[src/rtl/nw_pkg.sv]
// -----------------------------------------------------------------------------
// nw_pkg
// Shared definitions for the Needleman-Wunsch traceback path. The direction
// codes are also used by the direction-RAM writer, so both sides agree on them.
//
// Contents:
//   DIR_DIAG / DIR_UP / DIR_LEFT  one-hot 3-bit arrow codes
//   tb_state_e                    traceback FSM state encoding
//   dir_is_code()                 true when a 3-bit value is one of the arrows
// -----------------------------------------------------------------------------
package nw_pkg;

    localparam logic [2:0] DIR_DIAG = 3'b001;
    localparam logic [2:0] DIR_UP   = 3'b010;
    localparam logic [2:0] DIR_LEFT = 3'b100;

    typedef enum logic [2:0] {
        ST_IDLE   = 3'd0,
        ST_READ   = 3'd1,
        ST_WAIT   = 3'd2,
        ST_EMIT   = 3'd3,
        ST_FINISH = 3'd4,
        ST_ERR    = 3'd5
    } tb_state_e;

    function automatic logic dir_is_code(input logic [2:0] d);
        return (d == DIR_DIAG) || (d == DIR_UP) || (d == DIR_LEFT);
    endfunction

endpackage

[src/rtl/tb_step_decode.sv]
// -----------------------------------------------------------------------------
// tb_step_decode
// Combinational step decoder: given an arrow and the current cell, produces
// the next cell and flags arrows that are unknown or would walk off the matrix.
//
// Ports:
//   dir     in   3  arrow read from the direction RAM
//   ci, cj  in   W  current cell coordinates
//   next_i  out  W  coordinates after following the arrow
//   next_j  out  W
//   illegal out  1  unknown code, or move past row/column 0
// -----------------------------------------------------------------------------
module tb_step_decode
    import nw_pkg::*;
#(
    parameter int W = 9
) (
    input  logic [2:0]   dir,
    input  logic [W-1:0] ci,
    input  logic [W-1:0] cj,
    output logic [W-1:0] next_i,
    output logic [W-1:0] next_j,
    output logic         illegal
);

    logic i_zero;
    logic j_zero;

    assign i_zero = (ci == '0);
    assign j_zero = (cj == '0);

    always_comb begin
        // NOTE: every output gets a default before the case so no path leaves
        // one unassigned; that is what keeps this block free of latches.
        next_i  = ci;
        next_j  = cj;
        illegal = !dir_is_code(dir);
        case (dir)
            DIR_DIAG: begin
                if (i_zero || j_zero) begin
                    illegal = 1'b1;
                end else begin
                    next_i = ci - 1'b1;
                    next_j = cj - 1'b1;
                end
            end
            // UP walks along j, LEFT walks along i.
            DIR_UP: begin
                if (j_zero) illegal = 1'b1;
                else        next_j  = cj - 1'b1;
            end
            DIR_LEFT: begin
                if (i_zero) illegal = 1'b1;
                else        next_i  = ci - 1'b1;
            end
            default: illegal = 1'b1;
        endcase
    end

endmodule

[src/rtl/traceback_unit.sv]
// -----------------------------------------------------------------------------
// traceback_unit
// Walks the direction RAM from (len_i, len_j) back to (0,0), one cell per
// READ -> WAIT -> EMIT round, and streams each step out through a
// valid/ready handshake. Cell (0,0) is the terminus and is never read.
//
// Ports:
//   clk, rst              clock, synchronous active-high reset
//   start                 one-cycle launch pulse, ignored while busy
//   len_i, len_j          start coordinates, sampled on an accepted start
//   en_traceB, i_t, j_t   direction-RAM read enable and address
//   symbol_out            RAM read data, valid the cycle after en_traceB
//   step_valid/ready      step-stream handshake
//   step_dir/i/j          arrow and cell of the presented step
//   busy, done, error     status; done and error are one-cycle pulses
//   step_cnt              (TRACEBACK_STEP_CNT_EN only) transferred step count
//
// Build option: define TRACEBACK_STEP_CNT_EN to add the step_cnt output.
// -----------------------------------------------------------------------------
module traceback_unit
    import nw_pkg::*;
#(
    parameter int N       = 128,
    parameter int BitAddr = $clog2(N + 1)
) (
    input  logic             clk,
    input  logic             rst,
    input  logic             start,
    input  logic [BitAddr:0] len_i,
    input  logic [BitAddr:0] len_j,
    output logic             en_traceB,
    output logic [BitAddr:0] i_t,
    output logic [BitAddr:0] j_t,
    input  logic [2:0]       symbol_out,
    output logic             step_valid,
    input  logic             step_ready,
    output logic [2:0]       step_dir,
    output logic [BitAddr:0] step_i,
    output logic [BitAddr:0] step_j,
    output logic             busy,
    output logic             done,
`ifdef TRACEBACK_STEP_CNT_EN
    output logic             error,
    output logic [BitAddr+1:0] step_cnt
`else
    output logic             error
`endif
);

    localparam int W = BitAddr + 1;

    tb_state_e      state;
    logic [W-1:0]   ci, cj;          // current cell
    logic [W-1:0]   nxt_i, nxt_j;    // cell after the step being presented
    logic [W-1:0]   dec_i, dec_j;
    logic           dec_illegal;

    tb_step_decode #(.W(W)) u_decode (
        .dir     (symbol_out),
        .ci      (ci),
        .cj      (cj),
        .next_i  (dec_i),
        .next_j  (dec_j),
        .illegal (dec_illegal)
    );

`ifdef TRACEBACK_STEP_CNT_EN
    logic [W:0] cnt_q;
    assign step_cnt = cnt_q;
`endif

    // Every output is a register; the FSM sets each one on the edge that
    // enters the state where it must be visible.
    always_ff @(posedge clk) begin
        if (rst) begin
            state      <= ST_IDLE;
            en_traceB  <= 1'b0;
            i_t        <= '0;
            j_t        <= '0;
            step_valid <= 1'b0;
            step_dir   <= '0;
            step_i     <= '0;
            step_j     <= '0;
            busy       <= 1'b0;
            done       <= 1'b0;
            error      <= 1'b0;
            ci         <= '0;
            cj         <= '0;
            nxt_i      <= '0;
            nxt_j      <= '0;
`ifdef TRACEBACK_STEP_CNT_EN
            cnt_q      <= '0;
`endif
        end else begin
            // NOTE: state is updated with <= only, so every branch below sees
            // the values from before this edge regardless of statement order.
            done  <= 1'b0;
            error <= 1'b0;

            case (state)
                ST_IDLE: begin
                    if (start) begin
                        ci   <= len_i;
                        cj   <= len_j;
                        busy <= 1'b1;
`ifdef TRACEBACK_STEP_CNT_EN
                        cnt_q <= '0;
`endif
                        if (len_i == '0 && len_j == '0) begin
                            state <= ST_FINISH;
                        end else begin
                            state     <= ST_READ;
                            en_traceB <= 1'b1;
                            i_t       <= len_i;
                            j_t       <= len_j;
                        end
                    end
                end

                ST_READ: begin
                    en_traceB <= 1'b0;
                    state     <= ST_WAIT;
                end

                // symbol_out is valid here; an illegal arrow aborts before
                // anything reaches the step stream.
                ST_WAIT: begin
                    if (dec_illegal) begin
                        state <= ST_ERR;
                    end else begin
                        step_valid <= 1'b1;
                        step_dir   <= symbol_out;
                        step_i     <= ci;
                        step_j     <= cj;
                        nxt_i      <= dec_i;
                        nxt_j      <= dec_j;
                        state      <= ST_EMIT;
                    end
                end

                ST_EMIT: begin
                    if (step_ready) begin
                        step_valid <= 1'b0;
                        ci         <= nxt_i;
                        cj         <= nxt_j;
`ifdef TRACEBACK_STEP_CNT_EN
                        cnt_q      <= cnt_q + 1'b1;
`endif
                        if (nxt_i == '0 && nxt_j == '0) begin
                            state <= ST_FINISH;
                        end else begin
                            state     <= ST_READ;
                            en_traceB <= 1'b1;
                            i_t       <= nxt_i;
                            j_t       <= nxt_j;
                        end
                    end
                end

                ST_FINISH: begin
                    done  <= 1'b1;
                    busy  <= 1'b0;
                    state <= ST_IDLE;
                end

                ST_ERR: begin
                    error <= 1'b1;
                    busy  <= 1'b0;
                    state <= ST_IDLE;
                end

                default: begin
                    busy  <= 1'b0;
                    state <= ST_IDLE;
                end
            endcase
        end
    end

endmodule

[config.mk]
export PLATFORM = ihp-sg13g2
export DESIGN_NAME = traceback_unit
export DESIGN_NICKNAME = d
export VERILOG_FILES = /design/src/rtl/nw_pkg.sv /design/src/rtl/tb_step_decode.sv /design/src/rtl/traceback_unit.sv
export SDC_FILE = /design/constraint.sdc
export NUM_CORES = 1
export LEC_CHECK = 0
export BUFFER_PORTS_ARGS = -buffer_cell sg13g2_buf_2
export CAP_MARGIN = 10
export CORE_MARGIN = 24
export CORE_UTILIZATION = 27
export DETAILED_ROUTE_END_ITERATION = 7
export PLACE_DENSITY = 0.53
export SLEW_MARGIN = 20
export SYNTH_ARGS = -nofsm -noshare
export SYNTH_HDL_FRONTEND = slang
export SYNTH_SLANG_ARGS = --single-unit
export TNS_END_PERCENT = 1
[constraint.sdc]
create_clock -name clk -period 1.3 [get_ports clk]
set_clock_uncertainty 0.1 [all_clocks]
set_input_delay 0.195 -clock clk [delete_from_list [all_inputs] [get_ports clk]]
set_output_delay 0.195 -clock clk [all_outputs]
set_load 0.005 [all_outputs]
==> results.txt, run 1 <==
Status: finished with violations
Failing checks: fanout limit, setup timing
DR vias/cell: 5.32
Total number of vias: 4286
Tapcells: 0
Most frequent cells in the layout: 119 x buf_1, 99 x buf_2, 83 x tiehi
Initial Util: 0.276
GR Overflow Total: 0
Max Root-Sink Buffers: 2
Hpwl dp: 16600 um
Min cycle time layout: 1.46 ns
CTS H-tree depth: 4
# rows: 45
Die area: 49100 sq um
Critical-path cell list: nor4_2 -> nand3_1 -> nor4_2 -> buf_2 -> a22oi_1 -> buf_2 -> buf_8 -> a221oi_1
Max Transition Viols Final: 0
Largest net degree at the start of global routing: 17
Pwr dens: 661 nW/um^2
Ant diodes: 0
Critical path fanouts, max: 6
Syn Std Cell Area: 8130 sq um
Initial antenna violation count: 0
R2r endpoint: i_t[6]
Logic pwr share: 0.153
Min-Delay Path Class: primary input to register
NetSw: 1560 uW
Crit path arrival time: 1.52 ns
R2R setup slack: -0.16 ns
Core area: 29500 sq um
CTS tree: done
Total GRT Usage: 0.0572
Final hold slack: 0.0777 ns
Clock slew seen by the registers of the worst setup and hold paths: 0.03 ns
Worst-margin pin slew: 0.235 ns
Post-route setup TNS: -8.46 ns
Placed Area: 10200 sq um
Leak Pwr: 1.18 uW
Share of cells above drive strength 1: 0.249
Cell accounting for the most synthesized area: dfrbpq_1
Worst r2r src: nxt_i[1]
Layout area overhead: 42.9%
WL/cell: 25.2 um
Sequential fraction of the synthesis area: 0.500
Final net count: 820
Synth top area cells: dfrbpq_1 50%, nand2_1 7.0%, mux2_1 6.2%
Clk pwr share: 0.358
Residual DRC: 0
Worst r2r path cells: 8
Port Buf Inserts: 68
Detailed Route WL: 20300 um
YS warnings: 1
Crit path launch type: register
Cts bufs inserted: 17
Clock latency on the worst-skew pair: 0.30 ns
RSZ-0062 raised after global routing: true
Final Power: 7680 uW
Type of destination of the critical path: register
Die Width: 222 um
Main flop type after synthesis: dfrbpq_1
Wire length of the first global-routing pass: 31300 um
DRT Pass-1 Iters: 4
Root Driver: buf_8
Hold endpoint: busy
Origin of the worst min-delay path: start
Routed Antenna Nets: 0
# IOs: 69
Hold depth: 4
# setup viols final: 71
Final worst path period share: 1.12
Max-fanout violation count: 1
CP required: 1.36 ns
Internal Power: 6120 uW
Die height: 222 um
Post-synthesis register bit count: 83
Crit Path Class: register to register
Vias in the first global route: 4673
CP peak stage delay: 0.20 ns
Hold Fails Final Rpt: 0
VDD IR max: 11.6 mV
Commonest non-fill, non-tap cell in the layout: buf_1
Violation count after the first detailed-routing iteration: 198
Gate Count Post-Synth: 490
Max Cap Viol: 0
Yosys cell types: 31
Fmax: 684 MHz
Sw Ratio: 0.203
Relative slew slack: 0.906
Top-area cell type share of the netlist area: 0.500
Syn Area/Cell: 16.6 sq um
Slowest CP cell: nor4_2
Post-Layout Inst Area: 11600 sq um
Post-route setup slack: -0.162 ns
Routability cong.: 0.482
TritonCTS Sinks: 83
Fillcell total: 1909
Sequential Power Share: 0.488
==> flip-flops by register name (all words and copies together) (netlist names) <==
register	cells
ci	9
done	1
i_t	9
step_i	9
nxt_j	9
error	1
nxt_i	9
en_traceB	1
state	3
step_valid	1
j_t	9
cj	9
busy	1
step_j	9
step_dir	3
==> worst max-delay path, delay by kind of cell (launching register included) <==
| family | cells | cell delay (ns) |
|---|---|---|
| AND/OR/NAND/NOR | 3 | 0.48 |
| flip-flops | 1 | 0.19 |
| AO/OA/AOI/OAI | 2 | 0.22 |
| buffers and inverters | 3 | 0.34 |
==> kinds of logic after synthesis <==
logic type,after synthesis,share of synthesized area
other,1,0.000892
buffers and inverters,57,0.0743
multiplexers,28,0.0625
AO/OA/AOI/OAI,118,0.143
flip-flops,83,0.500
AND/OR/NAND/NOR,203,0.220
==> stage by stage <==
stage / std cells / utilization / setup WS [ns]
global route: 806 / 0.394 / -0.253
global placement: 764 / 0.347 / -0.302
floorplan: 572 / - / -0.0773
detailed placement: 764 / 0.347 / -0.322
CTS: 801 / 0.390 / -0.179
finish: 806 / 0.394 / -0.162
==> power by group through the flow <==
stage	combinational [uW]	sequential [uW]	clock, uW
after floorplan	628	3770	0
after global placement	1060	3770	0
after detailed placement	1070	3780	0
after CTS	1150	3750	2790
after global routing	1310	3760	2910
final	1180	3750	2750
==> layer usage <==
layer / track usage / vias up / wire length, um
Metal3: 0.0959 / 71 / 9370
Metal4: 0 / 3 / 269
Metal1: - / 2311 / -
Metal2: 0.137 / 1901 / 10600
Metal5: 0 / - / 38
==> final cells by class <==
class	count	area [sq um]	share of cell area
multi-input cells	349	3690	0.318
clock inverters	13	70.8	0.00609
tie cells	83	602	0.0518
clock buffers	17	749	0.0645
repair buffers	244	2340	0.201
inverters	17	92.5	0.00796
flip-flops and latches	83	4080	0.351
==> timing repair <==
item                                   CTS  global route
setup buffers                            6             5
endpoints found under the hold margin    2             0
resized for setup                       58            21
hold buffers                             2             0
pin swaps                               49            22
setup endpoints to repair               75            80
==> worst max-delay path by stage <==
stage / startpoint / end / slack (ns) / depth (start not counted)
floorplan: cj[0] / step_j[0] / -0.08 / 10
global placement: nxt_i[1] / ci[8] / -0.30 / 10
detailed placement: nxt_i[1] / i_t[2] / -0.32 / 9
CTS: cj[0] / step_i[2] / -0.18 / 9
global route: ci[0] / step_i[1] / -0.25 / 9
finish: nxt_i[1] / i_t[6] / -0.16 / 8
==> synth_stat cells (8+ instances only) <==
| library cell | instances |
|---|---|
| nor4_1 | 9 |
| a21oi_1 | 51 |
| buf_2 | 9 |
| buf_4 | 8 |
| nand2_1 | 79 |
| and2_1 | 11 |
| nor2b_1 | 10 |
| a221oi_1 | 12 |
| dfrbpq_1 | 83 |
| mux2_1 | 28 |
| buf_8 | 9 |
| buf_1 | 14 |
| inv_1 | 17 |
| o21ai_1 | 47 |
| nor2_1 | 43 |
Power figures use the tool's default switching activity.
==> run 2, diff against run 1 <==
==> constraint.sdc (replaced) <==
create_clock -name clk -period 1.2 [get_ports clk]
set_clock_uncertainty 0.1 [all_clocks]
set_input_delay 0.18 -clock clk [delete_from_list [all_inputs] [get_ports clk]]
set_output_delay 0.18 -clock clk [all_outputs]
set_load 0.005 [all_outputs]
==> run 2 against run 1 <==
The run still ends with fanout limit, setup timing unresolved. Largest cell class unchanged. Sequential cell count is the same. Register-to-register slack lost 0.13 ns. Highest routed layer unchanged. Core utilization grew 0.16 points. Non-clock buffer count grew 5. Critical endpoint is now i_t[4]. Power grew 8.3%. Combinational power grew 10%.
==> results.txt, run 2 (synthesis gave the netlist of run 1 again) <==
Status: finished with violations
Failing checks: fanout limit, setup timing
Final Core Density: 0.396 (+0.00160)
Slowest CP cell: dfrbpq_2
Root Driver: buf_8
Crit path launch type: register
CTS tree: done
R2R setup slack: -0.30 ns (-0.13 ns)
Hold depth: 4 (unchanged)
Total number of vias: 4283 (-0.070%)
Max Root-Sink Buffers: 2 (unchanged)
CP peak stage delay: 0.18 ns (-0.02 ns)
Die Width: 222 um (unchanged)
Final Power: 8310 uW (+8.3%)
Critical path fanouts, max: 6 (unchanged)
Min cycle time layout: 1.50 ns (+0.0340 ns)
Max Transition Viols Final: 0 (unchanged)
Initial antenna violation count: 0 (unchanged)
Final net count: 825 (+0.61%)
Crit Path Class: register to register
Wire length of the first global-routing pass: 31700 um (+1.1%)
Residual DRC: 0 (unchanged)
Final worst path period share: 1.25 (+0.122)
Hold Fails Final Rpt: 0 (unchanged)
Origin of the worst min-delay path: symbol_out[1]
TritonCTS Sinks: 83 (unchanged)
Fillcell total: 1889 (-1.0%)
DR vias/cell: 5.28 (-0.69%)
Leak Pwr: 1.17 uW (-0.27%)
Metal2 Routed Length: 10900 um (+2.4%)
Max Cap Viol: 0 (unchanged)
Clock latency on the worst-skew pair: 0.30 ns (about the same)
Pwr dens: 712 nW/um^2 (+7.8%)
Largest net degree at the start of global routing: 17 (unchanged)
Relative slew slack: 0.904 (-0.00193)
GR Overflow Total: 0 (unchanged)
Type of destination of the critical path: register
Layout area overhead: 43.5%
VDD IR max: 52.3 mV (+350%)
WL/cell: 25.5 um (+0.97%)
Cts bufs inserted: 17 (unchanged)
Routed Antenna Nets: 0 (unchanged)
# IOs: 69 (unchanged)
CP required: 1.25 ns (-0.11 ns)
R2r endpoint: i_t[4]
Max-fanout violation count: 1 (unchanged)
Total GRT Usage: 0.0581 (+0.000893)
Hold endpoint: step_dir[1]
Detailed Route WL: 20700 um (+1.6%)
# rows: 45 (unchanged)
Metal4 wire length: 307 um (+14%)
# setup viols final: 72 (+1.4%)
Clock slew seen by the registers of the worst setup and hold paths: 0.03 ns (about the same)
Vias in the first global route: 4644 (-0.62%)
Core area: 29500 sq um (unchanged)
Die height: 222 um (unchanged)
Most frequent cells in the layout: 121 x buf_1, 103 x buf_2, 83 x tiehi
Share of cells above drive strength 1: 0.261 (+0.0120)
WL Metal3: 9370 um (about the same)
Port Buf Inserts: 68 (unchanged)
RSZ-0062 raised after global routing: true
Violation count after the first detailed-routing iteration: 227 (+15%)
Commonest non-fill, non-tap cell in the layout: buf_1
Worst r2r path cells: 9 (+1)
Worst r2r src: nxt_i[1]
Final hold slack: 0.0602 ns (-0.0175 ns)
Critical-path cell list: nor4_2 -> buf_2 -> nand3_1 -> nor4_2 -> buf_1 -> a22oi_1 -> buf_2 -> buf_8 -> a221oi_1
Die area: 49100 sq um (unchanged)
Crit path arrival time: 1.55 ns (+0.03 ns)
Hpwl dp: 17000 um (+2.4%)
DRT Pass-1 Iters: 4 (unchanged)
Fmax: 668 MHz (-2.3%)
Ant diodes: 0 (unchanged)
Min-Delay Path Class: primary input to register
Tapcells: 0 (unchanged)
CTS H-tree depth: 4 (unchanged)
Post-route setup slack: -0.296 ns (-0.134 ns)
Initial Util: 0.276 (unchanged)
Routability cong.: 0.487 (+1.2%)
Worst-margin pin slew: 0.240 ns (+0.00484 ns)
==> run 2: cell type report <==
| cell class | instances | area (sq um) | share of cell area |
|---|---|---|---|
| clock buffers | 17 | 749 | 0.0642 |
| clock inverters | 13 | 70.8 | 0.00606 |
| inverters | 17 | 92.5 | 0.00793 |
| multi-input cells | 349 | 3720 | 0.319 |
| flip-flops and latches | 83 | 4070 | 0.349 |
| tie cells | 83 | 602 | 0.0516 |
| repair buffers | 249 | 2370 | 0.203 |
==> run 2: how the worst max path moves through the flow <==
stage,from,to,slack [ns],cells past startpoint
4_1_cts,cj[0],nxt_i[8],-0.30,9
5_1_grt,nxt_i[1],i_t[3],-0.40,9
2_1_floorplan,cj[0],step_j[0],-0.18,10
6_report,nxt_i[1],i_t[4],-0.30,9
3_5_place_dp,len_i[5],j_t[5],-0.45,9
3_3_place_gp,len_j[5],j_t[2],-0.42,9
==> run 2: timing repair <==
item | in CTS | in global routing
setup buffers | 7 | 0
hold endpoints to repair | 4 | 0
resized for setup | 63 | 23
hold buffers | 1 | 0
endpoints found under the setup margin | 80 | 80
pin swaps | 45 | 14
==> run 2: power by group <==
group,switching (uW),internal [uW]
clock network,933,2030
registers,65.9,3990
logic,687,608
==> run 2: stage by stage <==
stage | cell area, sq um | setup TNS (ns) | std cells | worst slack [ns]
CTS | 11600 | -18.65 | 811 | -0.305
floorplan | 8750 | -10.47 | 572 | -0.177
finish | 11700 | -15.94 | 811 | -0.296
global placement | 10300 | -24.94 | 773 | -0.420
global route | 11700 | -23.27 | 811 | -0.401
detailed placement | 10300 | -25.45 | 773 | -0.446
==> run 2: worst max-delay path, delay by kind of cell (launching register included) <==
kind,cells,cell delay (ns)
buffers and inverters,4,0.44
flip-flops,1,0.18
AO/OA/AOI/OAI,2,0.22
AND/OR/NAND/NOR,3,0.39
==> run 2: layer usage <==
metal   global-route usage  up-vias  part of all wire
Metal5                   0        -            0.0036
Metal4                   0        4             0.015
Metal3              0.0964       65              0.45
Metal2               0.141     1907              0.53
Metal1                   -     2307                 -
==> run 3, diff against run 2 <==
--- a/config.mk
+++ b/config.mk
@@ -8,9 +8,9 @@
 export BUFFER_PORTS_ARGS = -buffer_cell sg13g2_buf_2
 export CAP_MARGIN = 10
 export CORE_MARGIN = 24
-export CORE_UTILIZATION = 27
+export CORE_UTILIZATION = 52
 export DETAILED_ROUTE_END_ITERATION = 7
-export PLACE_DENSITY = 0.53
+export PLACE_DENSITY = 0.86
 export SLEW_MARGIN = 20
 export SYNTH_ARGS = -nofsm -noshare
 export SYNTH_HDL_FRONTEND = slang
==> run 3 against run 2 <==
The run still ends with fanout limit, setup timing unresolved. Power is 13% lower. Sequential share of layout area is 0.94 points higher. Worst hold slack worse by 0.0091 ns. Non-clock buffer count is 4 higher. Design area is 2.5% lower. Highest routed layer unchanged.
==> results.txt, run 3 (synthesis gave the netlist of run 1 again) <==
Logic pwr share: 0.184 (+0.028)
RSZ-0062 raised after global routing: true
Worst-margin pin slew: 0.276 ns (+0.0364 ns)
Clk pwr share: 0.253 (-0.103)
CTS tree: done
Hold depth: 4 (unchanged)
TritonCTS Sinks: 83 (unchanged)
Hold endpoint: busy
Area of the multi-input gates: 3740 sq um (+0.59%)
Reg area: 4080 sq um (+0.13%)
# rows: 32 (-29%)
Clock latency on the worst-skew pair: 0.34 ns (+0.04 ns)
Worst r2r src: state[1]
Vias in the first global route: 4781 (+3.0%)
Placed Area: 10200 sq um (-0.79%)
CTS H-tree depth: 4 (unchanged)
Min cycle time layout: 1.58 ns (+0.0829 ns)
Total GRT Usage: 0.0934 (+0.0353)
Max Cap Viol: 0 (unchanged)
VDD IR max: 13.2 mV (-75%)
NetSw: 1590 uW (-5.5%)
Initial antenna violation count: 0 (unchanged)
Clock slew seen by the registers of the worst setup and hold paths: 0.04 ns (about the same)
DR vias/cell: 5.90 (+12%)
Hold Fails Final Rpt: 0 (unchanged)
Fmax: 633 MHz (-5.2%)
Sw Ratio: 0.221 (+0.0180)
Pwr dens: 634 nW/um^2 (-11%)
Die area: 30000 sq um (-39%)
Worst r2r path cells: 7 (-2)
CP required: 1.28 ns (+0.03 ns)
# setup viols final: 79 (+9.7%)
Residual DRC: 0 (unchanged)
Fillcell total: 617 (-67%)
Crit path launch type: register
Hpwl dp: 16100 um (-5.3%)
Core area: 15100 sq um (-49%)
Commonest non-fill, non-tap cell in the layout: buf_1
Violation count after the first detailed-routing iteration: 368 (+62%)
GR Overflow Total: 0 (unchanged)
Routability cong.: 0.539 (+11%)
Max Transition Viols Final: 0 (unchanged)
Internal Power: 5620 uW (-15%)
Post-route setup TNS: -19.08 ns (-3.14 ns)
Type of destination of the critical path: register
Max Root-Sink Buffers: 2 (unchanged)
Failing checks: fanout limit, setup timing
Tapcells: 0 (unchanged)
Ant diodes: 0 (unchanged)
Most frequent cells in the layout: 136 x buf_1, 92 x buf_2, 83 x tiehi
Crit Path Class: register to register
Root Driver: buf_4
Port Buf Inserts: 68 (unchanged)
# IOs: 69 (unchanged)
Max-fanout violation count: 1 (unchanged)
Critical path fanouts, max: 8 (+2)
Share of cells above drive strength 1: 0.254 (-0.00742)
Total number of vias: 4811 (+12%)
Routed Antenna Nets: 0 (unchanged)
Sequential Power Share: 0.563 (+0.075)
Post-Layout Inst Area: 11400 sq um (-2.5%)
Initial Util: 0.539 (+0.263)
Die height: 173 um (-22%)
Min-Delay Path Class: primary input to register
Die Width: 173 um (-22%)
Wire length of the first global-routing pass: 32300 um (+2.1%)
R2r endpoint: i_t[4]
Leak Pwr: 0.322 uW (-73%)
Crit path arrival time: 1.66 ns (+0.11 ns)
WL/cell: 26.4 um (+3.6%)
Largest net degree at the start of global routing: 17 (unchanged)
R2R setup slack: -0.38 ns (-0.08 ns)
Post-route setup slack: -0.379 ns (-0.0829 ns)
Layout area overhead: 39.9%
Origin of the worst min-delay path: start
DRT Pass-1 Iters: 6 (+2)
Final net count: 829 (+0.48%)
Final worst path period share: 1.32 (+0.0691)
Relative slew slack: 0.890 (-0.0145)
Cts bufs inserted: 17 (unchanged)
Detailed Route WL: 21500 um (+4.1%)
Status: finished with violations
## run 3: layer usage
metal | vias to the layer above | wire (um) | track usage
Metal5 | - | 41 | 0
Metal1 | 2313 | - | -
Metal3 | 283 | 8940 | 0.141
Metal4 | 10 | 1890 | 0.00641
Metal2 | 2205 | 10600 | 0.237
## run 3: what timing repair did
item	in CTS	in global routing
hold buffers	3	0
hold endpoints to repair	3	0
setup endpoints to repair	80	80
setup buffers	7	4
pin swaps	36	34
resized for setup	46	57
## run 3: critical path, cell delays in order, from the launching register on
cell      delay, ns
dfrbpq_2       0.21
nor4_2         0.20
nand4_1        0.21
nor4_2         0.19
a22oi_1        0.15
buf_2          0.12
buf_8          0.09
a221oi_1       0.15
## run 3: final cells by class
class / instances / area share
sequential: 83 / 0.358
multi-input combinational: 349 / 0.329
timing repair buffer: 253 / 0.211
tie: 83 / 0.0529
clock buffer: 17 / 0.0344
inverter: 17 / 0.00813
clock inverter: 13 / 0.00622
## run 3: power by group through the flow
| stage | Sequential, uW | Clock, uW | Combinational (uW) |
|---|---|---|---|
| 6_report | 4060 | 1830 | 1330 |
| 5_1_grt | 4070 | 1960 | 1430 |
| 4_1_cts | 4050 | 1850 | 1230 |
| 3_5_place_dp | 4090 | 0 | 1130 |
| 3_3_place_gp | 4090 | 0 | 1070 |
| 2_1_floorplan | 4080 | 0 | 680 |
## run 3: how the worst max path moves through the flow
stage | startpoint | endpoint | slack (ns) | depth (start not counted)
floorplan | cj[0] | step_j[0] | -0.18 | 10
global placement | symbol_out[0] | step_j[8] | -0.29 | 9
detailed placement | nxt_i[1] | j_t[0] | -0.36 | 8
CTS | nxt_i[1] | i_t[2] | -0.29 | 8
global route | state[1] | i_t[2] | -0.46 | 7
finish | state[1] | i_t[4] | -0.38 | 7
## run 3: metrics by stage
stage / hold WS (ns) / cells / util / total power (uW) / worst slack (ns)
2_1_floorplan: 0.169 / 572 / - / 4760 / -0.177
3_3_place_gp: 0.176 / 771 / 0.678 / 5160 / -0.294
3_5_place_dp: 0.187 / 771 / 0.678 / 5220 / -0.363
4_1_cts: 0.0356 / 811 / 0.732 / 7130 / -0.289
5_1_grt: 0.0296 / 815 / 0.754 / 7470 / -0.460
6_report: 0.0511 / 815 / 0.754 / 7210 / -0.379
